**src/rtl/bus_addr_decode.sv**
```systemverilog
// -----------------------------------------------------------------------------
// bus_addr_decode
//
// Front end of the MEM_IO memory/IO model. It sits between the 8088
// multiplexed bus and the MEM_IO instances. The block:
//   - latches the 20-bit address when ALE is high;
//   - decodes that address into one of four chip selects;
//   - forwards registered copies of the bus controls and the write data;
//   - returns read data to the CPU;
//   - tracks each bus cycle with a small FSM and keeps a sticky protocol-error
//     flag.
//
// Ports
//   CLK        clock; all state changes on the rising edge
//   RESET      synchronous, active-high; aborts any cycle in progress
//   ALE        address latch enable from the CPU
//   IOM        1 = I/O cycle, 0 = memory cycle
//   RD, WR     active-low read and write strobes
//   AD_in      multiplexed AD[7:0]: address low byte, or write data
//   A_hi       upper address bits A[19:8]
//   mem_rdata  OR of the MEM_IO data_out buses
//   AD_out     read data returned to the CPU
//   AD_OE      drive enable for AD_out
//   ALE_q      ALE delayed by one clock
//   IOM_q      IOM delayed by one clock
//   RD_q       RD delayed by one clock (active-low)
//   WR_q       WR delayed by one clock (active-low)
//   Address    latched address
//   wdata      write data for MEM_IO
//   CS1..CS4   chip selects; at most one is asserted
//   bus_err    sticky protocol-error flag, cleared only by RESET
// -----------------------------------------------------------------------------
module bus_addr_decode #(
   parameter int                    ADDR_WIDTH = 20,
   parameter int                    DATA_WIDTH = 8,
   parameter logic [15:0]           IO1_BASE   = 16'hFF00,
   parameter logic [15:0]           IO2_BASE   = 16'h1C00,
   parameter logic [ADDR_WIDTH-1:0] MEM_SPLIT  = 20'h80000
) (
   input  logic                  CLK,
   input  logic                  RESET,
   input  logic                  ALE,
   input  logic                  IOM,
   input  logic                  RD,
   input  logic                  WR,
   input  logic [DATA_WIDTH-1:0] AD_in,
   input  logic [ADDR_WIDTH-9:0] A_hi,
   input  logic [DATA_WIDTH-1:0] mem_rdata,
   output logic [DATA_WIDTH-1:0] AD_out,
   output logic                  AD_OE,
   output logic                  ALE_q,
   output logic                  IOM_q,
   output logic                  RD_q,
   output logic                  WR_q,
   output logic [ADDR_WIDTH-1:0] Address,
   output logic [DATA_WIDTH-1:0] wdata,
   output logic                  CS1,
   output logic                  CS2,
   output logic                  CS3,
   output logic                  CS4,
   output logic                  bus_err
);

   typedef enum logic [2:0] {
      S_IDLE,
      S_ADDR,
      S_WAIT,
      S_STROBE,
      S_END
   } state_t;

   state_t                  state_q, state_d;
   logic [ADDR_WIDTH-1:0]   addr_q;
   logic [3:0]              cs_q;          // bit 0 = CS1 ... bit 3 = CS4
   logic                    ale_dly_q, iom_dly_q, rd_dly_q, wr_dly_q;
   logic [DATA_WIDTH-1:0]   wdata_q, rdata_q;
   logic                    err_q;

   logic [ADDR_WIDTH-1:0]   new_addr;
   logic [3:0]              cs_dec;
   logic                    strobe_any;
   logic                    collide;
   logic                    wr_eff;
   logic                    err_set;
   logic                    cs_clr;

   // ---------------------------------------------------------------------
   // Address assembly and decode. The decode uses the incoming address so
   // that the chip selects are registered on the same edge as Address.
   // ---------------------------------------------------------------------
   assign new_addr = {A_hi, AD_in[7:0]};

   always_comb begin
      cs_dec = 4'b0000;
      if (IOM) begin
         cs_dec[0] = (new_addr[15:4] == IO1_BASE[15:4]);
         // CS1 wins if the two windows are ever set up to overlap, which keeps
         // the chip selects one-hot.
         cs_dec[1] = (new_addr[15:9] == IO2_BASE[15:9]) && !cs_dec[0];
      end else begin
         cs_dec[2] = (new_addr < MEM_SPLIT);
         cs_dec[3] = !cs_dec[2];
      end
   end

   // If RD and WR are both low, the cycle is treated as a read. The write
   // path (wdata capture and WR_q) is suppressed for that clock.
   assign strobe_any = !RD || !WR;
   assign collide    = !RD && !WR;
   assign wr_eff     = !WR && RD;

   // ---------------------------------------------------------------------
   // Bus-cycle FSM
   // ---------------------------------------------------------------------
   always_comb begin
      state_d = state_q;
      err_set = collide;
      cs_clr  = 1'b0;
      case (state_q)
         S_IDLE: begin
            if (ALE) begin
               state_d = S_ADDR;
            end else if (strobe_any) begin
               // A strobe with no address phase: flag it and stay idle.
               err_set = 1'b1;
            end
         end
         S_ADDR: begin
            // If ALE stays high, the FSM keeps re-latching in ADDR. This is not
            // an error.
            if (!ALE) state_d = S_WAIT;
         end
         S_WAIT: begin
            if (ALE) begin
               state_d = S_ADDR;
               err_set = 1'b1;
            end else if (strobe_any) begin
               state_d = S_STROBE;
            end
         end
         S_STROBE: begin
            if (ALE) begin
               state_d = S_ADDR;
               err_set = 1'b1;
            end else if (!strobe_any) begin
               state_d = S_END;
            end
         end
         S_END: begin
            if (ALE) begin
               state_d = S_ADDR;
               err_set = 1'b1;
            end else begin
               state_d = S_IDLE;
               cs_clr  = 1'b1;
            end
         end
         default: state_d = S_IDLE;
      endcase
   end

   // ---------------------------------------------------------------------
   // Registers
   // ---------------------------------------------------------------------
   always_ff @(posedge CLK) begin
      if (RESET) begin
         state_q   <= S_IDLE;
         addr_q    <= '0;
         cs_q      <= 4'b0000;
         ale_dly_q <= 1'b0;
         iom_dly_q <= 1'b0;
         rd_dly_q  <= 1'b1;
         wr_dly_q  <= 1'b1;
         wdata_q   <= '0;
         rdata_q   <= '0;
         err_q     <= 1'b0;
      end else begin
         state_q   <= state_d;
         ale_dly_q <= ALE;
         iom_dly_q <= IOM;
         rd_dly_q  <= RD;
         wr_dly_q  <= !wr_eff;
         if (ALE) begin
            addr_q <= new_addr;
            cs_q   <= cs_dec;
         end else if (cs_clr) begin
            cs_q   <= 4'b0000;
         end
         if (wr_eff) wdata_q <= AD_in;
         if (!RD)    rdata_q <= mem_rdata;
         if (err_set) err_q <= 1'b1;
      end
   end

   // ---------------------------------------------------------------------
   // Outputs
   // ---------------------------------------------------------------------
   assign AD_OE   = (state_q == S_STROBE) && !rd_dly_q && (cs_q != 4'b0000);
   assign AD_out  = rdata_q;
   assign ALE_q   = ale_dly_q;
   assign IOM_q   = iom_dly_q;
   assign RD_q    = rd_dly_q;
   assign WR_q    = wr_dly_q;
   assign Address = addr_q;
   assign wdata   = wdata_q;
   assign CS1     = cs_q[0];
   assign CS2     = cs_q[1];
   assign CS3     = cs_q[2];
   assign CS4     = cs_q[3];
   assign bus_err = err_q;

endmodule
```
**config.mk**
```make
export PLATFORM = ihp-sg13g2
export DESIGN_NAME = bus_addr_decode
export DESIGN_NICKNAME = d
export VERILOG_FILES = /design/src/rtl/bus_addr_decode.sv
export SDC_FILE = /design/constraint.sdc
export NUM_CORES = 1
export LEC_CHECK = 0
export ABC_AREA = 1
export ABC_CLOCK_PERIOD_IN_PS = 1700
export BUFFER_PORTS_ARGS = -buffer_cell sg13g2_buf_2
export CAP_MARGIN = 10
export CORE_ASPECT_RATIO = 1.2
export CORE_MARGIN = 25
export CORE_UTILIZATION = 55
export CTS_CLUSTER_SIZE = 7
export DETAILED_ROUTE_END_ITERATION = 6
export HOLD_SLACK_MARGIN = 0.08
export PLACE_DENSITY = 0.85
export RECOVER_POWER = 100
export SYNTH_ARGS = -nofsm -noshare
export SYNTH_HDL_FRONTEND = slang
export SYNTH_SLANG_ARGS = --single-unit
```
**constraint.sdc**
```tcl
create_clock -name CLK -period 1.7 [get_ports CLK]
set_input_delay 0.255 -clock CLK [delete_from_list [all_inputs] [get_ports CLK]]
set_output_delay 0.255 -clock CLK [all_outputs]
set_load 0.02 [all_outputs]
```
**ihp-sg13g2_excerpts/config.mk**
```make
# From ihp-sg13g2/config.mk (excerpt)
# The design's config.mk overrides what is set with ?=.
export DONT_USE_CELLS += \
sg13g2_lgcp_1 \
sg13g2_sighold \
sg13g2_slgcp_1 \
sg13g2_dfrbp_2
export CORE_MARGIN ?= 17.5
export PLACE_DENSITY ?= 0.65
export MIN_ROUTING_LAYER    ?= Metal2
export MAX_ROUTING_LAYER    ?= Metal5
```
**ihp-sg13g2_excerpts/tech.lef**
```lef
# From ihp-sg13g2/lef/sg13g2_tech.lef (excerpt)
LAYER Metal2
  TYPE ROUTING ;
  DIRECTION VERTICAL ;
  PITCH 0.48 ;
  WIDTH 0.20 ;
END Metal2
LAYER Metal3
  TYPE ROUTING ;
  DIRECTION HORIZONTAL ;
  PITCH 0.42 ;
  WIDTH 0.20 ;
END Metal3
LAYER Metal4
  TYPE ROUTING ;
  DIRECTION VERTICAL ;
  PITCH 0.48 ;
  WIDTH 0.20 ;
END Metal4
LAYER Metal5
  TYPE ROUTING ;
  DIRECTION HORIZONTAL ;
  PITCH 0.42 ;
  WIDTH 0.20 ;
END Metal5
# From ihp-sg13g2/lef/sg13g2_stdcell.lef (excerpt)
SITE CoreSite
  CLASS CORE ;
  SIZE 0.48 BY 3.78 ;
END CoreSite
```
**ihp-sg13g2_excerpts/setRC.tcl**
```tcl
# From ihp-sg13g2/setRC.tcl (excerpt)
# kohm/um and pF/um, for estimates until the routed wires are extracted.
set_layer_rc -layer Metal2 -resistance 2.53519E-03 -capacitance 1.69121E-04
set_layer_rc -layer Metal3 -resistance 1.54329E-03 -capacitance 1.82832E-04
set_layer_rc -layer Metal4 -resistance 6.31424E-04 -capacitance 1.66454E-04
set_layer_rc -layer Metal5 -resistance 6.84051E-04 -capacitance 8.57431E-05
set_wire_rc -signal -resistance 2.07259E-03 -capacitance 1.73072E-04
set_wire_rc -clock -resistance 2.48603E-03 -capacitance 1.44812E-04
```
**ihp-sg13g2_excerpts/cells.lib**
```liberty
/* Parts of the Liberty data used for synthesis and timing (excerpt, values as in the source). It
   holds, for a selection of cell families, the type with the most total area after synthesis of the
   first run. Some cells of the worst setup path after synthesis of the first run are included.
   Delay tables are given for some arcs of that path. Further tables are examples, with their first
   few index points only. Everything else is left out. */
/* ihp-sg13g2/lib/sg13g2_stdcell_typ_1p20V_25C.lib */
library (sg13g2_stdcell_typ_1p20V_25C) {
  delay_model : table_lookup;
  capacitive_load_unit (1,pf);
  leakage_power_unit : "1pW";
  time_unit : "1ns";
  voltage_unit : "1V";
  input_threshold_pct_fall : 50;
  input_threshold_pct_rise : 50;
  nom_temperature : 25;
  nom_voltage : 1.2;
  output_threshold_pct_fall : 50;
  output_threshold_pct_rise : 50;
  slew_lower_threshold_pct_fall : 20;
  slew_lower_threshold_pct_rise : 20;
  slew_upper_threshold_pct_fall : 80;
  slew_upper_threshold_pct_rise : 80;
  operating_conditions (sg13g2_stdcell_typ_1p20V_25C) {
    process : 1;
    temperature : 25;
    voltage : 1.2;
  }
  lu_table_template (TIMING_DELAY_7x7ds1) {
    variable_1 : input_net_transition;
    variable_2 : total_output_net_capacitance;
  }
  power_lut_template (passive_POWER_7x1ds1) {
    variable_1 : input_transition_time;
  }
  cell (sg13g2_a21oi_1) {
    area : 9.072;
    cell_leakage_power : 114.477;
    pin (Y) {
      direction : "output";
      function : "!((A1*A2)+B1)";
    }
    pin (A1) {
      direction : "input";
      capacitance : 0.00301392;
    }
    pin (A2) {
      direction : "input";
      capacitance : 0.00304949;
    }
    pin (B1) {
      direction : "input";
      capacitance : 0.00287829;
    }
  }
  cell (sg13g2_buf_8) {
    area : 23.5872;
    cell_leakage_power : 692.69;
    pin (X) {
      direction : "output";
      function : "A";
    }
    pin (A) {
      direction : "input";
      capacitance : 0.00856578;
    }
  }
  cell (sg13g2_dfrbpq_1) {
    area : 48.9888;
    cell_leakage_power : 510.516;
    pin (Q) {
      direction : "output";
      function : "IQ";
    }
    pin (CLK) {
      direction : "input";
      capacitance : 0.00276968;
      internal_power () {
        rise_power (passive_POWER_7x1ds1) {
          index_1 ("0.0186, 0.0966");
          values ( \
            "0.0110468, 0.0106605" \
          );
        }
      }
    }
    pin (D) {
      direction : "input";
      capacitance : 0.00141962;
    }
    pin (RESET_B) {
      direction : "input";
      capacitance : 0.00508666;
    }
    ff (IQ,IQN) {
      clear : "RESET_B'";
      clocked_on : "CLK";
      next_state : "D";
    }
  }
  cell (sg13g2_inv_1) {
    area : 5.4432;
    cell_leakage_power : 63.0032;
    pin (Y) {
      direction : "output";
      function : "!(A)";
    }
    pin (A) {
      direction : "input";
      capacitance : 0.00286745;
    }
  }
  cell (sg13g2_nand3_1) {
    area : 9.072;
    pin (Y) {
      direction : "output";
      function : "!(A*B*C)";
      timing () {
        related_pin : "C";
        timing_sense : negative_unate;
        timing_type : combinational;
        cell_fall (TIMING_DELAY_7x7ds1) {
          index_1 ("0.0186, 0.0966, 0.174, 0.3294, 0.6408, 1.263, 2.5074");
          index_2 ("0.001, 0.0234, 0.039, 0.0648, 0.108, 0.18, 0.3");
          values ( \
            "0.0571511, 0.192513, 0.285443, 0.439264, 0.696317, 1.12471, 1.839", \
            "0.0828929, 0.223763, 0.317191, 0.471129, 0.728545, 1.15743, 1.87152", \
            "0.099889, 0.250183, 0.344842, 0.499122, 0.756678, 1.18554, 1.8998", \
            "0.123249, 0.295429, 0.395541, 0.55316, 0.811579, 1.24064, 1.95658", \
            "0.153729, 0.37037, 0.482429, 0.65214, 0.919915, 1.35218, 2.06685", \
            "0.191117, 0.4857, 0.621321, 0.817591, 1.11162, 1.56554, 2.29138", \
            "0.248953, 0.650458, 0.832689, 1.07665, 1.42319, 1.93123, 2.70611" \
          );
        }
      }
    }
    pin (A) {
      direction : "input";
      capacitance : 0.00287977;
    }
    pin (B) {
      direction : "input";
      capacitance : 0.00300949;
    }
    pin (C) {
      direction : "input";
      capacitance : 0.00297917;
    }
  }
  cell (sg13g2_nor3_1) {
    area : 9.072;
    pin (Y) {
      direction : "output";
      function : "!(A+B+C)";
      timing () {
        related_pin : "B";
        timing_sense : negative_unate;
        timing_type : combinational;
        cell_rise (TIMING_DELAY_7x7ds1) {
          index_1 ("0.0186, 0.0966, 0.174, 0.3294, 0.6408, 1.263, 2.5074");
          index_2 ("0.001, 0.0234, 0.039, 0.0648, 0.108, 0.18, 0.3");
          values ( \
            "0.0713288, 0.270165, 0.406929, 0.632144, 1.00944, 1.63824, 2.68612", \
            "0.0964829, 0.298894, 0.436026, 0.66196, 1.03993, 1.66866, 2.71678", \
            "0.112423, 0.325133, 0.462346, 0.688677, 1.06671, 1.69619, 2.74478", \
            "0.133441, 0.375226, 0.51581, 0.743072, 1.12124, 1.75103, 2.80035", \
            "0.161297, 0.45986, 0.614888, 0.851935, 1.23404, 1.86441, 2.91316", \
            "0.203621, 0.587076, 0.772111, 1.03961, 1.44614, 2.08793, 3.13766", \
            "0.268895, 0.768212, 1.00489, 1.33168, 1.80298, 2.50073, 3.58586" \
          );
        }
      }
    }
    pin (A) {
      direction : "input";
      capacitance : 0.00301098;
    }
    pin (B) {
      direction : "input";
      capacitance : 0.00302226;
    }
    pin (C) {
      direction : "input";
      capacitance : 0.00289876;
    }
  }
  cell (sg13g2_o21ai_1) {
    area : 9.072;
    cell_leakage_power : 126.64;
    pin (Y) {
      direction : "output";
      function : "!((A1+A2)*B1)";
    }
    pin (A1) {
      direction : "input";
      capacitance : 0.00337155;
    }
    pin (A2) {
      direction : "input";
      capacitance : 0.0033406;
    }
    pin (B1) {
      direction : "input";
      capacitance : 0.00320963;
    }
  }
}
```
=== Word level (Yosys, flattened, before mapping) ===
Index checks and enable logic that the tools add are counted.

* $lt $le $gt $ge: 1
* Eq/ne operators: 10
* Muxes and demuxes: 18
* Reductions and logical operators: 17

{| class="wikitable"
|+ Operator list
! kind !! number
|-
| $lt A20 B20 Y1 const B || 1
|-
| $mux W3 || 6
|-
| $pmux W3 S5 || 1
|-
| $eq A12 B12 Y1 const B || 1
|-
| $mux W4 || 2
|-
| $eq A7 B4 Y1 const B || 1
|-
| $eq A3 B2 Y1 const B || 2
|-
| $logic_not A1 Y1 || 6
|-
| $mux W1 || 6
|-
| $ne A3 B3 Y1 const B || 2
|-
| $logic_and A1 B1 Y1 || 5
|-
| $mux W2 || 2
|-
| $ne A2 B2 Y1 const B || 2
|-
| $reduce_and A4 Y1 || 1
|-
| $reduce_bool A4 Y1 || 1
|-
| $eq A3 B1 Y1 const B || 1
|-
| $eq A3 B3 Y1 const B || 1
|-
| $logic_not A3 Y1 || 1
|-
| $reduce_or A3 Y1 || 1
|-
| $pmux W1 S2 || 1
|-
| $reduce_bool A2 Y1 || 1
|-
| $logic_or A1 B1 Y1 || 1
|}

* Register bits: 48
* Bits of input ports: 34
* Logic and storage cells: 56

=== Logic depth before layout (Yosys ltp) ===
Gate-level depths: netlist of the first run.

* Depth in word-level cells: 5
* Mapped depth: 8
* Gate-level depth less buffers: 8

=== Worst setup path before layout of the first run ===
Ideal clock, no wire load.

* Kind: register to output
* Start point: register state_q[1]
* End point: output AD_OE
* Arrival time: 0.621 ns
* Setup slack: 0.824 ns
* Cell stages (with the launch flop): 3
* Path buffers: 0
* Cell sequence: dfrbpq_1 > nand3_1 > nor3_1

* Word-level cells in the longest chain between the ends: 3

{| class="wikitable"
|+ Ends and longest elaborated chain
! what !! RTL line !! source
|-
| start: declaration || 72 || <nowiki>state_t state_q, state_d;</nowiki>
|-
| start signal: assignment || 178 || <nowiki>state_q <= state_d;</nowiki>
|-
| $eq A3 B2 Y1 || 198 || <nowiki>assign AD_OE = (state_q == S_STROBE) && !rd_dly_q && (cs_q != 4'b0000);</nowiki>
|-
| $logic_and A1 B1 Y1 (2 in a row) || 198 ||
|-
| end: declaration || 50 || <nowiki>output logic AD_OE,</nowiki>
|}

No other way between the ends.

=== Worst setup path in the final report of the first run ===
Ends and elaborated chain as after synthesis.

=== Use of the excerpt's cells after synthesis of the first run ===
{| class="wikitable"
|+ Cells by type
! cell type !! number !! total area (um2)
|-
| dfrbpq_1 || 48 || 2351.5
|-
| a21oi_1 || 43 || 390.1
|-
| o21ai_1 || 37 || 335.7
|-
| inv_1 || 36 || 196.0
|-
| buf_8 || 4 || 94.3
|-
| nand3_1 || 10 || 90.7
|-
| nor3_1 || 6 || 54.4
|-
| types not in the excerpt (14) || 48 || 444.5
|-
| total || 232 || 3957.2
|}

=== Worst setup path after synthesis of the first run, arc by arc ===
Ideal clock, no wire load.

* Kind: register to output
* Clock arrival at the launching flip-flop: 0.0000 ns

{| class="wikitable"
|+ Arcs
! cell type !! timing arc !! edge in and out !! input transition (ns) !! load capacitance (pF) !! cell delay (ns)
|-
| dfrbpq_1 || CLK->Q || rise->rise || 0.0000 || 0.0245 || 0.2154
|-
| nand3_1 || C->Y || rise->fall || 0.1074 || 0.0090 || 0.1360
|-
| nor3_1 || B->Y || fall->rise || 0.1023 || 0.0200 || 0.2700
|}

* Arrival time: 0.6214 ns
* Required time: 1.4450 ns
* Setup slack: 0.8236 ns

==> results.txt, run 1 <==
wire per inst: 22.9 um
reg-to-reg startpoint: state_q[1]
FILL cells: 387
clk slew on worst S/H paths: 50 ps
CTS hold repair buffers: 0
Post-Synthesis Cells: 232
Max IR drop VDD: 6.71 mV
critical path startpoint category: flop
first-pass GRT wire length: 12900 um
Synth cell types: 21
Tot Pwr: 2.38 mW
count of final setup violators: 0
fin nets: 409
clk sink count: 48
routability congestion estimate: 0.516
footprint of the multi-input gates: 1200 um^2
GR Overflow Total: 0
max-fanout violation count: 0
die area: 18200 um^2
pin count of the biggest net entering global routing: 9
critical path capture point type: output pin
gr usage total: 0.0665
type of the worst setup path: flop to output pin
Cell Area, Synth: 3960 um^2
Tap Count: 0
CTS tree: done
Min-Delay Path Class: input port to flop
die span in y: 143 um
share of layout cells above drive strength 1: 0.123
port bufs: 79
minimum clock period: 1190 ps
# IOs: 80
vias in the first global route: 1940
commonest non-fill, non-tap cells in the layout: 68 x buf_1, 48 x dfrbpq_1, 48 x tiehi, 43 x a21oi_1, 38 x inv_1
Routed Antenna Nets: 0
Worst slew margin: 0.864
slew at the pin with the worst max-slew slack: 342 ps
die width: 127 um
Skew-Pair Late Insertion Delay: 230 ps
initial antenna violation count: 0
warnings from Yosys: 1
MaxCap Viol Count: 0
PD cells: 476 nW/um^2
Layout area overhead: 26.4%
register area: 2350 um^2
starting density of the core: 0.568
DP HPWL: 7290 um
Final TNS setup: 0 ps
Worst Path Required: 1440 ps
status: complete, no violations
crit path from: state_q[1]
Routed Metal2 length: 5190 um
Max Clk Rate: 841 MHz
H-tree lvl count: 3
Layout Utilization: 0.718
Metal4 wire length: 329 um
# rows: 24
Post-Route Hold Slack: 201 ps
Final Skew: 4.48 ps
RSZ-0062 raised after global routing: no
slowest cell delay on critical path: 260 ps
sequential area share after synthesis: 0.594
largest cells by area after synthesis: dfrbpq_1 59%, a21oi_1 9.9%, o21ai_1 8.5%, inv_1 5.0%, buf_8 2.4%
critical-path maximum fanout: 7
initial DRC count: 117
# diodes: 0
final worst-path cycle share: 0.700
Num CTS Buffers: 9
Final Hold Viols: 0
post-cts resize count: 0
DRC Markers: 0
WP data arrival: 930 ps
min-delay src: A_hi[10]
Syn Area/Cell: 17.1 um^2
CTS Buffer Depth: 2
CP bufs+invs: 1
first drt pass iteration count: 4
root buffer selected by CTS: buf_4
Yosys reg bits: 48
Vias per Instance: 5.13
Routed Wire Length: 8560 um
max-slew violations: 0
Post-CTS Setup Inserts: 0
Metal3 wire length: 3040 um
slowest library cell on the worst path: dfrbpq_1
worst-path cell chain: nand3_1 -> nor3_1 -> buf_1
critical path's top delay family: simple AND/OR/NAND/NOR gates
P_leak: 136 nW
area fraction of the dominant cell type after synthesis: 0.594
via count: 1912
most common cell after layout, fill and taps aside: buf_1
core box area: 6970 um^2
Synth area leader: dfrbpq_1
## kinds of logic (layout without fill, tap and decap cells)
logic type	count (synthesis)	in the layout	synth area share
compound gates	80	80	0.183
simple gates	52	52	0.120
buf+inv	51	145	0.100
flops	48	48	0.594
other cells	1	48	0.00183
## tightest hold or removal path: stages
cell and delay, ps:
buf_2 60, inv_1 40, a21oi_1 50
## report_power, final
group	switching, mW	internal, mW
combinational	0.197	0.108
sequential	0.0369	1.61
clock	0.231	0.195
total	0.465	1.92
## area by class of cell
type | instances | share of cell area
repair buffers | 98 | 0.153
clock buffers | 9 | 0.0261
multi-input cells | 132 | 0.239
tie cells | 48 | 0.0697
inverters | 38 | 0.0414
flip-flops and latches | 48 | 0.470
## worst paths after layout
check | end | slack [ps] | depth (start not counted)
worst min-delay path | Address[18] | 200 | 3
worst max register to register | state_q[0] | 750 | 7
worst max-delay path | AD_OE | 510 | 3
worst min register to register | AD_out[6] | 290 | 2
## synthesized netlist by cell type (all sizes together)
library cell,number
nand3,10
buf,13
nand2,13
dfrbpq,48
nor2b,2
nor2,11
tiehi,1
o21ai,37
and2,1
nand4,3
inv,38
a21oi,43
nor3,7
nor4,5
## state kept, by name, indices dropped and copies added, names as in the netlist, 3 cells and up
| register | count |
|---|---|
| AD_out | 8 |
| Address | 20 |
| cs_q | 4 |
| wdata | 8 |
| state_q | 3 |
## stage by stage
stage	setup WS [ps]	cell area, um^2	instances
2_1_floorplan	824	4300	279
3_3_place_gp	574	4970	364
3_5_place_dp	535	4970	364
4_1_cts	513	5100	373
5_1_grt	425	5000	373
6_report	511	5000	373
## per-layer routing
layer	vias up	track usage	part of all wire
Metal5	-	0	0
Metal3	53	0.0815	0.36
Metal4	0	0.000783	0.038
Metal2	815	0.199	0.61
Metal1	1044	-	-
(Power assumes the default switching activity.)
==> run 2, diff against run 1 <==
ABC_AREA = 0   (was 1)
ABC_CLOCK_PERIOD_IN_PS = 1000   (was 1700)
CORE_UTILIZATION = 45   (was 55)
PLACE_DENSITY = 0.75   (was 0.85)
clock period = 1 ns   (was 1.7 ns; I/O delays follow)
==> results.txt, run 2 <==
final instance area: 5020 um^2 (was 5000 um^2)
footprint of the multi-input gates: 1370 um^2 (was 1200 um^2)
Min-Delay Path Class: input port to flop (unchanged)
clock power share: 0.192 (was 0.179)
Vias per Instance: 4.97 (was 5.13)
critical path capture point type: output pin (unchanged)
minimum clock period: 916 ps
Sw Ratio: 0.166 (was 0.195)
first drt pass iteration count: 4 (unchanged)
initial antenna violation count: 0 (unchanged)
first-pass GRT wire length: 12400 um (was 12900 um)
largest cells by area after synthesis: dfrbpq_1 62%, a21oi_1 9.3%, nand2_1 9.0%, nand2b_1 7.1%, buf_2 1.9% (was dfrbpq_1 59%, a21oi_1 9.9%, o21ai_1 8.5%, inv_1 5.0%, buf_8 2.4%)
area fraction of the dominant cell type after synthesis: 0.617 (was 0.594)
# IOs: 80 (unchanged)
FILL cells: 456 (was 387)
top-count cell post-synth: dfrbpq_1 (unchanged)
Routed Antenna Nets: 0 (unchanged)
Max IR drop VDD: 10.7 mV (was 6.71 mV)
Yosys reg bits: 48 (unchanged)
crit path from: cs_q[0] (was state_q[1])
final worst-path cycle share: 0.916
Syn Area/Cell: 17.7 um^2 (was 17.1 um^2)
CTS Buffer Depth: 2 (unchanged)
Main synth FF type: dfrbpq_1 (unchanged)
gr usage total: 0.0578 (was 0.0665)
Layout area overhead: 31.9% (was 26.4%)
port bufs: 79 (unchanged)
Tap Count: 0 (unchanged)
initial DRC count: 82 (was 117)
# diodes: 0 (unchanged)
CTS tree: done (unchanged)
fin nets: 396 (was 409)
Synth cell types: 22 (was 21)
switching power: 0.628 mW (was 0.465 mW)
via count: 1788 (was 1912)
routability congestion estimate: 0.542 (was 0.516)
die area: 20200 um^2 (was 18200 um^2)
H-tree lvl count: 3 (unchanged)
vias in the first global route: 1858 (was 1940)
share of layout cells above drive strength 1: 0.144 (was 0.123)
MaxCap Viol Count: 0 (unchanged)
Cell Area, Synth: 3810 um^2 (was 3960 um^2)
Worst slew margin: 0.927 (was 0.864)
count of final setup violators: 0 (unchanged)
Final TNS setup: 0 ps (unchanged)
max-fanout violation count: 0 (unchanged)
Post-CTS Setup Inserts: 0 (unchanged)
warnings from Yosys: 1 (unchanged)
clk slew on worst S/H paths: 50 ps (about the same)
RSZ-0062 raised after global routing: no (unchanged)
Num CTS Buffers: 9 (unchanged)
Final Skew: 3.69 ps (was 4.48 ps)
P_leak: 218 nW (was 136 nW)
register share of total power: 0.719 (was 0.693)
root buffer selected by CTS: buf_4 (unchanged)
Skew-Pair Late Insertion Delay: 230 ps (about the same)
Worst Path Required: 850 ps (was 1440 ps)
status: complete, no violations (unchanged)
critical path startpoint category: flop (unchanged)
DP HPWL: 6870 um (was 7290 um)
Final Hold Viols: 0 (unchanged)
starting density of the core: 0.464 (was 0.568)
max reg flops: 20 (unchanged)
pin count of the biggest net entering global routing: 9 (unchanged)
type of the worst setup path: flop to output pin (unchanged)
die width: 134 um (was 127 um)
Synth area leader: dfrbpq_1 (unchanged)
max-slew violations: 0 (unchanged)
wire per inst: 23.2 um (was 22.9 um)
list of most frequent post-synthesis cells: 48 x dfrbpq_1, 47 x nand2_1, 39 x a21oi_1 (was 48 x dfrbpq_1, 43 x a21oi_1, 37 x o21ai_1)
slew at the pin with the worst max-slew slack: 182 ps (was 342 ps)
internal power: 3.15 mW (was 1.92 mW)
GR Overflow Total: 0 (unchanged)
Max Clk Rate: 1090 MHz
commonest non-fill, non-tap cells in the layout: 67 x buf_1, 48 x tiehi, 46 x nand2_1, 43 x dfrbpq_1, 39 x a21oi_1 (was 68 x buf_1, 48 x dfrbpq_1, 48 x tiehi, 43 x a21oi_1, 38 x inv_1)
WP data arrival: 770 ps (was 930 ps)
PD cells: 752 nW/um^2 (was 476 nW/um^2)
Routed Wire Length: 8340 um (was 8560 um)
most common cell after layout, fill and taps aside: buf_1 (unchanged)
reg-to-reg startpoint: state_q[0] (was state_q[1])
cell area after placement: 4920 um^2 (was 4970 um^2)
register area: 2360 um^2 (was 2350 um^2)
# rows: 26 (was 24)
critical-path maximum fanout: 3 (was 7)
Post-Synthesis Cells: 215 (was 232)
DRC Markers: 0 (unchanged)
core box area: 8210 um^2 (was 6970 um^2)
min-delay src: AD_in[3] (was A_hi[10])
die span in y: 151 um (was 143 um)
clk sink count: 48 (unchanged)
sequential area share after synthesis: 0.617 (was 0.594)
Comb power frac: 0.089 (was 0.128)
## run 2: worst max-delay path, cell delays in order, from the launching register on
cell and delay, ps:
dfrbpq_2 210, nor4_2 160, nor4_2 70, buf_2 100
## run 2: kinds of logic (layout without fill, tap and decap cells)
kind of cell           Yosys count  count (layout)  synth area share
DFF                             48              48             0.617
and+or+nand+nor                104             104             0.232
other                            1              48           0.00190
buffers and inverters           13             111            0.0281
AOI/OAI and AO/OA               49              49             0.120
## run 2: path summary, 6_finish.rpt
path	to	slack (ps)	cells after the start
max reg2reg	cs_q[0]	250	4
min reg2reg	AD_out[0]	290	2
max	AD_OE	80	3
min	wdata[3]	90	3
## run 2: repair_timing
| item | in CTS | in global routing |
|---|---|---|
| gates resized for setup | 1 | 7 |
| pin swaps | 0 | 1 |
| hold buffers | 0 | 2 |
| endpoints found under the setup margin | 1 | 1 |
| hold endpoints to repair | 0 | 2 |
## run 2: routing by layer
| layer | GRT usage | up-vias | wire length (um) |
|---|---|---|---|
| Metal5 | 0 | - | 0 |
| Metal3 | 0.0875 | 16 | 3630 |
| Metal1 | - | 996 | - |
| Metal2 | 0.152 | 776 | 4620 |
| Metal4 | 0 | 0 | 93 |
## run 2: final cells by class
type                            count  area share
Sequential cell                    48       0.470
Clock buffer                        9      0.0260
Multi-Input combinational cell    153       0.273
Tie cell                           48      0.0693
Inverter                            1     0.00108
Timing Repair Buffer              101       0.161
## run 2: stage by stage
| stage | cells | setup slack, ps | power (mW) | hold slack, ps | utilization |
|---|---|---|---|---|---|
| finish | 360 | 84.0 | 3.78 | 94.5 | 0.612 |
| global route | 360 | 7.26 | 3.93 | 81.0 | 0.612 |
| CTS | 358 | 10.1 | 3.82 | 80.3 | 0.616 |
| detailed placement | 349 | 164 | 3.10 | 288 | 0.599 |
| global placement | 349 | 188 | 3.09 | 282 | 0.599 |
| floorplan | 262 | 223 | 2.93 | 240 | - |
## run 2: power by group through the flow
stage | Sequential [mW] | Clock, mW | Combinational [mW]
6_report | 2.72 | 0.727 | 0.337
5_1_grt | 2.72 | 0.834 | 0.377
4_1_cts | 2.72 | 0.754 | 0.355
3_5_place_dp | 2.75 | 0 | 0.354
3_3_place_gp | 2.75 | 0 | 0.348
2_1_floorplan | 2.79 | 0 | 0.142
